===== config.mk =====
export PLATFORM = ihp-sg13g2
export DESIGN_NAME = iir_filter_5taps
export DESIGN_NICKNAME = d
export VERILOG_FILES = /design/src/rtl/iir_filter_pkg.sv /design/src/rtl/iir_mac_tap.sv /design/src/rtl/iir_filter_5taps.sv
export SDC_FILE = /design/constraint.sdc
export NUM_CORES = 1
export LEC_CHECK = 0
export BUFFER_PORTS_ARGS = -buffer_cell sg13g2_buf_2
export CAP_MARGIN = 0
export CORE_ASPECT_RATIO = 0.75
export CORE_MARGIN = 22
export CORE_UTILIZATION = 45
export DETAILED_ROUTE_END_ITERATION = 6
export SLEW_MARGIN = 10
export SYNTH_ARGS = -nofsm -noshare
export SYNTH_HDL_FRONTEND = slang
export SYNTH_HIERARCHICAL = 1
export SYNTH_SLANG_ARGS = --single-unit

===== constraint.sdc =====
create_clock -name clk -period 4.3 [get_ports clk]
set_clock_uncertainty 0.15 [all_clocks]
set_input_delay 0.43 -clock clk [delete_from_list [all_inputs] [get_ports clk]]
set_output_delay 0.43 -clock clk [all_outputs]
set_load 0.01 [all_outputs]

===== src/rtl/iir_filter_pkg.sv =====
// Shared widths, derivations and helpers for the iir_filter_5taps slice.
//
// Contents:
//   IIR_DATA_BIT_NUM / IIR_COEF_W / IIR_COEF_FRAC - default sample/coefficient formats
//   acc_width()   - accumulator width with guard bits for nine summed products
//   round_const() - half-LSB constant added before the fractional shift
//   narrow()      - reduce a scaled result to the sample width
//
// Build option: IIR_FILTER_SAT_EN selects saturation in narrow(); otherwise the
// result wraps (two's-complement truncation).
package iir_filter_pkg;

    localparam int unsigned IIR_DATA_BIT_NUM = 16;
    localparam int unsigned IIR_COEF_W       = 16;
    localparam int unsigned IIR_COEF_FRAC    = 14;
    // Nine products need ceil(log2(9)) = 4 extra bits to never overflow.
    localparam int unsigned IIR_GUARD_BITS   = 4;

    function automatic int unsigned acc_width(input int unsigned data_w,
                                              input int unsigned coef_w);
        return data_w + coef_w + IIR_GUARD_BITS;
    endfunction

    localparam int unsigned IIR_ACC_W = acc_width(IIR_DATA_BIT_NUM, IIR_COEF_W);

    function automatic logic signed [63:0] round_const(input int unsigned frac);
        return 64'sd1 <<< (frac - 1);
    endfunction

    // Works on a 64-bit carrier so one function serves any sample width < 64.
    function automatic logic signed [63:0] narrow(input logic signed [63:0] r,
                                                  input int unsigned w);
`ifdef IIR_FILTER_SAT_EN
        logic signed [63:0] hi;
        logic signed [63:0] lo;
        hi = (64'sd1 <<< (w - 1)) - 64'sd1;
        lo = -(64'sd1 <<< (w - 1));
        if (r > hi) begin
            return hi;
        end
        if (r < lo) begin
            return lo;
        end
        return r;
`else
        // Keep the low w bits and sign-extend them back over the carrier.
        return (r <<< (64 - w)) >>> (64 - w);
`endif
    endfunction

endpackage


===== src/rtl/iir_mac_tap.sv =====
// One filter tap: signed sample times a fixed signed coefficient, sign-extended
// to the accumulator width so the top level can sum taps without overflow.
//
// Ports:
//   sample - signed DATA_BIT_NUM-bit tap input
//   prod   - signed ACC_W-bit product
module iir_mac_tap import iir_filter_pkg::*; #(
    parameter int unsigned DATA_BIT_NUM = IIR_DATA_BIT_NUM,
    parameter int unsigned COEF_W       = IIR_COEF_W,
    parameter int unsigned ACC_W        = IIR_ACC_W,
    parameter int          COEF         = 0
) (
    input  logic signed [DATA_BIT_NUM-1:0] sample,
    output logic signed [ACC_W-1:0]        prod
);

    localparam int unsigned PROD_W = DATA_BIT_NUM + COEF_W;
    localparam logic signed [COEF_W-1:0] COEF_Q = COEF_W'(COEF);

    logic signed [PROD_W-1:0] sample_x;
    logic signed [PROD_W-1:0] coef_x;
    logic signed [PROD_W-1:0] full;

    // Extend both operands to the full product width so the multiply is exact.
    assign sample_x = {{COEF_W{sample[DATA_BIT_NUM-1]}}, sample};
    assign coef_x   = {{DATA_BIT_NUM{COEF_Q[COEF_W-1]}}, COEF_Q};
    assign full     = sample_x * coef_x;
    assign prod     = {{(ACC_W - PROD_W){full[PROD_W-1]}}, full};

endmodule


===== src/rtl/iir_filter_5taps.sv =====
// 4th-order Direct Form I IIR section: five feed-forward taps (B0..B4) on the
// input history and four feedback taps (A1..A4) on the stored output history.
// One sample in and one registered sample out per clock, no enable.
//
//   y[n] = narrow(round(B0*x[n] + B1*x1 + .. + B4*x4 - A1*y1 - .. - A4*y4))
//
// Ports:
//   clk      - rising-edge clock
//   rst      - asynchronous active-high reset, clears all history and data_out
//   data_in  - signed input sample x[n]
//   data_out - signed filtered output y[n], one cycle after x[n] is sampled
//
// Build option: define IIR_FILTER_SAT_EN to saturate the result to the sample
// range; by default it wraps.
module iir_filter_5taps import iir_filter_pkg::*; #(
    parameter int unsigned DATA_BIT_NUM = IIR_DATA_BIT_NUM,
    parameter int unsigned COEF_W       = IIR_COEF_W,
    parameter int unsigned COEF_FRAC    = IIR_COEF_FRAC,
    parameter int unsigned ACC_W        = acc_width(DATA_BIT_NUM, COEF_W),
    parameter int          B0           = 8192,
    parameter int          B1           = 0,
    parameter int          B2           = 0,
    parameter int          B3           = 0,
    parameter int          B4           = 0,
    parameter int          A1           = -8192,
    parameter int          A2           = 0,
    parameter int          A3           = 0,
    parameter int          A4           = 0
) (
    input  logic                           clk,
    input  logic                           rst,
    input  logic signed [DATA_BIT_NUM-1:0] data_in,
    output logic signed [DATA_BIT_NUM-1:0] data_out
);

    localparam int B_COEF [0:4] = '{B0, B1, B2, B3, B4};
    localparam int A_COEF [1:4] = '{A1, A2, A3, A4};
    localparam logic signed [ACC_W-1:0] RND = ACC_W'(round_const(COEF_FRAC));

    logic signed [DATA_BIT_NUM-1:0] x_q [1:4];
    logic signed [DATA_BIT_NUM-1:0] y_q [1:4];
    logic signed [DATA_BIT_NUM-1:0] x_tap [0:4];
    logic signed [ACC_W-1:0]        b_prod [0:4];
    logic signed [ACC_W-1:0]        a_prod [1:4];

    logic signed [ACC_W-1:0]        acc;
    logic signed [ACC_W-1:0]        scaled;
    logic signed [63:0]             r64;
    logic signed [63:0]             narrow64;
    logic signed [DATA_BIT_NUM-1:0] y_d;
    logic                           unused_narrow_hi;

    assign x_tap[0] = data_in;
    for (genvar i = 1; i <= 4; i++) begin : g_xtap
        assign x_tap[i] = x_q[i];
    end

    for (genvar i = 0; i <= 4; i++) begin : g_b
        iir_mac_tap #(
            .DATA_BIT_NUM (DATA_BIT_NUM),
            .COEF_W       (COEF_W),
            .ACC_W        (ACC_W),
            .COEF         (B_COEF[i])
        ) u_tap (
            .sample (x_tap[i]),
            .prod   (b_prod[i])
        );
    end

    for (genvar i = 1; i <= 4; i++) begin : g_a
        iir_mac_tap #(
            .DATA_BIT_NUM (DATA_BIT_NUM),
            .COEF_W       (COEF_W),
            .ACC_W        (ACC_W),
            .COEF         (A_COEF[i])
        ) u_tap (
            .sample (y_q[i]),
            .prod   (a_prod[i])
        );
    end

    always_comb begin
        acc = '0;
        for (int i = 0; i <= 4; i++) begin
            acc = acc + b_prod[i];
        end
        // Feedback taps are subtracted, so a negative A gives positive feedback.
        for (int i = 1; i <= 4; i++) begin
            acc = acc - a_prod[i];
        end
    end

    // Adding half an LSB then shifting arithmetically rounds ties toward +inf.
    assign scaled   = (acc + RND) >>> COEF_FRAC;
    assign r64      = {{(64 - ACC_W){scaled[ACC_W-1]}}, scaled};
    assign narrow64 = narrow(r64, DATA_BIT_NUM);
    assign y_d      = narrow64[DATA_BIT_NUM-1:0];

    // After narrowing, the upper carrier bits are only sign copies.
    assign unused_narrow_hi = ^narrow64[63:DATA_BIT_NUM];

    always_ff @(posedge clk or posedge rst) begin
        if (rst) begin
            for (int i = 1; i <= 4; i++) begin
                x_q[i] <= '0;
                y_q[i] <= '0;
            end
        end else begin
            x_q[4] <= x_q[3];
            x_q[3] <= x_q[2];
            x_q[2] <= x_q[1];
            x_q[1] <= data_in;
            y_q[4] <= y_q[3];
            y_q[3] <= y_q[2];
            y_q[2] <= y_q[1];
            y_q[1] <= y_d;
        end
    end

    // y1 is exactly the registered output, so it drives data_out directly.
    assign data_out = y_q[1];

endmodule


==> results.md, run 1 <==
- Outcome: completed
- Arrival time at the worst endpoint: 3960 ps
- Wire length of the first global-routing pass: 45.5 mm
- Number of antenna violations at the first check in global routing: 0
- Layout filler cell count: 2645
- WL per Instance: 15.5 µm
- F_max: 244 MHz
- Yosys warning count: 12
- Kind of capture point of the worst setup path: register
- TritonCTS clock tree: built
- Data required, critical path: 4170 ps
- # DRC: 0
- Critical Path Slowest Stage Cell: dfrbpq_1
- Overall track demand over capacity in global routing: 5.66%
- Area of the die: 0.0618 mm²
- Number of H-tree levels: 2
- Post-synthesis area per instance: 10.4 µm²
- Maximum number of pins on one net before global-route repair: 10
- Maximum fanout encountered on the critical timing path: 8
- Remaining antenna violation count: 0
- Largest stage delay, worst path: 240 ps
- DR vias: 9272
- Estimated wirelength of the detail-placed design: 24.1 mm
- CTS Buf Count: 5
- Syn-to-layout area delta: -0.445%
- Max Transition Viols Final: 0
- Number of placement rows: 46
- Nets: 1805
- Detailed-route vias per instance: 5.19
- Period utilisation layout: 95.2%
- Count of input and output buffers: 33
- Transition time at the pin with the least slew margin: 337 ps
- Via count of the first global-routing pass: 8952
- Cell mode on critical path: buf_1
- Final setup viols: 0
- Routed length on Metal2: 15.0 mm
- Fraction of final layout cells with drive strength greater than 1: 3.36%
- Die Y-Extent: 221 µm
- TritonCTS Sinks: 16
- Final antenna diode count: 0
- Max capacitance violation total: 0
- Pins over their fanout limit: 0
- Critical setup path kind: reg2reg
- Clock edge transition at the registers on the reported setup and hold paths: 20 ps
- Path class of the lowest-slack min-delay path: in2async
- Startpoint types: register
- Worst hold-check slack: 374 ps
- Metal4 routed WL: 547 µm
- Hold Violations, Final: 0
- Clock latency of the later-clocked register in the worst-skew pair: 140 ps
- Congestion Overflow GR: 0
- First-pass detailed-route iteration total: 5
- Final critical-path required period: 4090 ps
- Initial standard-cell utilization of the core: 45.8%
- Root cell of the clock tree: buf_8
- Number of flip-flops under the largest register name: 16
- Metal3 wire length: 12.2 mm
- Top layer reached by signal wires: Metal5
- Detailed Route Iter0 Violations: 291
- Rel. slew slack: 86.6%
- Die X: 280 µm
- Post-Synthesis Cells: 1810
- Routability Congestion: 0.462
- Bufs on Longest Clock Path: 2
- Cell area after technology mapping: 0.0188 mm²
- Post-route core utilization: 45.6%
- Core Footprint: 0.0410 mm²
- Total detailed-routing wirelength: 27.8 mm
- Top-level I/O count: 34
- Count of inserted tapcells: 0
==> layer usage <==
metal	vias to the layer above	GRT usage (%)
Metal1	5385	-
Metal2	3784	13.3
Metal3	100	9.71
Metal4	3	0
Metal5	-	0
==> area by class of cell <==
cell class                      count  area (µm²)  share of cell area [%]
Tie cell                          236        1710                    9.17
Multi-Input combinational cell   1415       15200                    81.6
Inverter                           39         212                    1.14
Clock buffer                        5         118                   0.631
Timing Repair Buffer               74         606                    3.24
Sequential cell                    16         784                    4.20
==> cell usage in the layout (no fill, tap or decap), drive strengths merged <==
master / instances
nand3: 18
nor3: 22
inv: 39
and2: 37
and3: 5
a221oi: 23
buf: 79
xnor2: 355
nor2b: 22
nand2b: 27
and4: 8
nand3b: 1
nor2: 220
nor4: 13
dfrbpq: 16
nand4: 13
a21oi: 110
a21o: 46
or2: 19
o21ai: 169
a22oi: 20
nand2: 178
tielo: 236
mux2: 19
or4: 4
or3: 7
xor2: 79
==> stage by stage <==
step                      instances  setup TNS (ps)  area [µm²]  worst slack, ps
final                          1785               0       18700              208
after global routing           1785            -134       18700            -73.4
after CTS                      1749               0       18400              220
after detailed placement       1744               0       18300              248
after global placement         1744               0       18300              359
after floorplan                2037               0       20400              751
==> worst max-delay path: cells and delay by family (launching register included) <==
family | cells | cell delay, ps
AND/OR/NAND/NOR | 3 | 410
flip-flops | 1 | 240
buffers and inverters | 20 | 1370
AO/OA/AOI/OAI | 3 | 320
XOR/XNOR | 9 | 1470
==> repair_timing <==
item / 4_1_cts / 5_1_grt
setup buffers: 0 / 36
endpoints found under the setup margin: 0 / 3
hold buffers: 0 / 0
resized for setup: 0 / 1
endpoints found under the hold margin: 0 / 0
==> path summary, 6_finish.rpt <==
check	endpoint	start	cells after the start	slack, ps
max	data_out[5]	data_out[0]	35	210
min	data_out[11]	rst	2	370
max reg2reg	data_out[5]	data_out[0]	35	210
min reg2reg	data_out[15]	data_out[15]	9	850
max in group asynchronous	data_out[0]	rst	4	3110
min in group clk	data_out[0]	data_in[0]	6	680
Power of run 1 is left out: the tool's default activity adds up to more than one toggle a clock period on the data nets, which glitch-free logic cannot reach.
==> inputs of run 2 (changes only) <==
--- a/config.mk
+++ b/config.mk
@@ -9,8 +9,9 @@
 export CAP_MARGIN = 0
 export CORE_ASPECT_RATIO = 0.75
 export CORE_MARGIN = 22
-export CORE_UTILIZATION = 45
+export CORE_UTILIZATION = 60
 export DETAILED_ROUTE_END_ITERATION = 6
+export PLACE_DENSITY = 0.75
 export SLEW_MARGIN = 10
 export SYNTH_ARGS = -nofsm -noshare
 export SYNTH_HDL_FRONTEND = slang
==> run 2 against run 1 <==
Compared with the run above: wire length is 0.33% lower; first-iteration DRC count is 18% higher; design area is 0.50% lower; critical endpoint is now data_out[15]; flip-flop and latch count stayed put; fmax is 2.0% higher.
==> results.md, run 2 (same netlist as run 1, synthesis figures left out) <==
- First-pass detailed-route iteration total: 5
- Clock latency of the later-clocked register in the worst-skew pair: 140 ps
- Congestion Overflow GR: 0
- Transition time at the pin with the least slew margin: 372 ps
- Count of input and output buffers: 33
- Wire length of the first global-routing pass: 46.7 mm
- Setup tns final: 0 ps
- Largest stage delay, worst path: 270 ps
- # DRC: 0
- Maximum fanout encountered on the critical timing path: 8
- Hold Violations, Final: 0
- Path class of the lowest-slack min-delay path: in2async
- Final setup viols: 0
- Number of H-tree levels: 2
- Area of the die: 0.0489 mm²
- Post-route core utilization: 60.3%
- CTS Buf Count: 5
- Remaining antenna violation count: 0
- Period utilisation layout: 93.3%
- Initial standard-cell utilization of the core: 60.8%
- Number of antenna violations at the first check in global routing: 0
- Top-level I/O count: 34
- Core Footprint: 0.0308 mm²
- Critical Path Slowest Stage Cell: xor2_1
- F_max: 249 MHz
- Number of flip-flops under the largest register name: 16
- Number of placement rows: 40
- DR vias: 9375
- Final critical-path required period: 4010 ps
- WL per Instance: 15.6 µm
- TritonCTS clock tree: built
- Root cell of the clock tree: buf_8
- Max Transition Viols Final: 0
- Total detailed-routing wirelength: 27.7 mm
- Via count of the first global-routing pass: 9188
- Cell mode on critical path: xnor2_1
- Most frequent standard cell in the layout excluding fill and tap cells: xnor2_1
- Startpoint types: register
- Clock edge transition at the registers on the reported setup and hold paths: 20 ps
- Final antenna diode count: 0
- Detailed-route vias per instance: 5.29
- Data required, critical path: 4160 ps
- Rel. slew slack: 85.2%
- Non-filler cells in the finished layout: 1772
- Nets: 1792
- TritonCTS Sinks: 16
- Family with the most delay on the worst path: simple AND/OR/NAND/NOR gates
- Bufs on Longest Clock Path: 2
- Maximum number of pins on one net before global-route repair: 10
- Critical setup path kind: reg2reg
- Pins over their fanout limit: 0
- Die X: 248 µm
- Outcome: completed
- Estimated wirelength of the detail-placed design: 24.1 mm
- Count of inserted tapcells: 0
- Die Y-Extent: 197 µm
- Kind of capture point of the worst setup path: register
- Overall track demand over capacity in global routing: 7.27%
- Arrival time at the worst endpoint: 3870 ps
- Routability Congestion: 0.464
- Sum of buffers and inverters on the critical path: 2
- Detailed Route Iter0 Violations: 344
- Syn-to-layout area delta: -0.938%
- Worst hold-check slack: 604 ps
- Commonest cells after routing, fill and taps aside: 355 x xnor2_1, 236 x tielo, 218 x nor2_1
- Layout filler cell count: 1789
- Max capacitance violation total: 0
- Total instance count after detailed placement: 1743
- Fraction of final layout cells with drive strength greater than 1: 3.27%
run 2: cell types whose count changed in the layout (fill, tap and decap cells not counted):
| cell | delta |
|---|---|
| buf_4 | +1 |
| dfrbpq_2 | +1 |
| buf_2 | -4 |
| dfrbpq_1 | -1 |
| buf_1 | -10 |
run 2: timing repair:
action / 4_1_cts / 5_1_grt
setup endpoints to repair: 0 / 4
setup buffers: 0 / 24
resized for setup: 0 / 2
hold endpoints to repair: 0 / 0
hold buffers: 0 / 0
run 2: through the flow:
step	area, µm²	worst slack [ps]
CTS	18400	122
finish	18600	290
detailed placement	18300	157
global placement	18300	244
global route	18600	-3.41
floorplan	20400	751
run 2: worst register-to-register path, stage by stage, from the launching register on:
cell      delay, ps
dfrbpq_2        220
nor4_2          180
buf_2           130
buf_1            80
nor2b_1         130
nor2b_1         140
xnor2_1         150
xnor2_1         120
xnor2_1         120
xnor2_1         130
xnor2_1         150
nor2_1           70
o21ai_1         180
xor2_1          270
mux2_1          210
o21ai_1         140
nand4_1         150
nor3_2          140
nor2_1           80
a221oi_1        160
or3_2           180
nand4_1         130
a22oi_1         110
a22oi_1         120
a22oi_1         130
xnor2_1         110
run 2: per-layer routing:
layer / wire length (µm) / track usage (%) / vias to the layer above
Metal1: - / - / 5356
Metal2: 15000 / 17.3 / 3913
Metal3: 12300 / 12.3 / 106
Metal4: 427 / 0 / 0
Metal5: 0 / 0 / -
run 2: area by class of cell:
| cell class | instances | area [µm²] | share of cell area (%) |
|---|---|---|---|
| Tie cell | 236 | 1710 | 9.22 |
| Clock buffer | 5 | 118 | 0.635 |
| Timing Repair Buffer | 61 | 512 | 2.75 |
| Sequential cell | 16 | 786 | 4.23 |
| Inverter | 39 | 212 | 1.14 |
| Multi-Input combinational cell | 1415 | 15200 | 82.0 |
run 2: worst paths after layout:
kind	from	end	slack, ps	depth (start not counted)
worst min-delay path	rst	data_out[7]	600	3
min in group clk	data_in[0]	data_out[0]	690	6
worst max-delay path	data_out[0]	data_out[15]	290	25
max in group asynchronous	rst	data_out[0]	3360	3
worst max register to register	data_out[0]	data_out[15]	290	25
worst min register to register	data_out[15]	data_out[15]	1020	9
Power of run 2 is left out for the same reason.
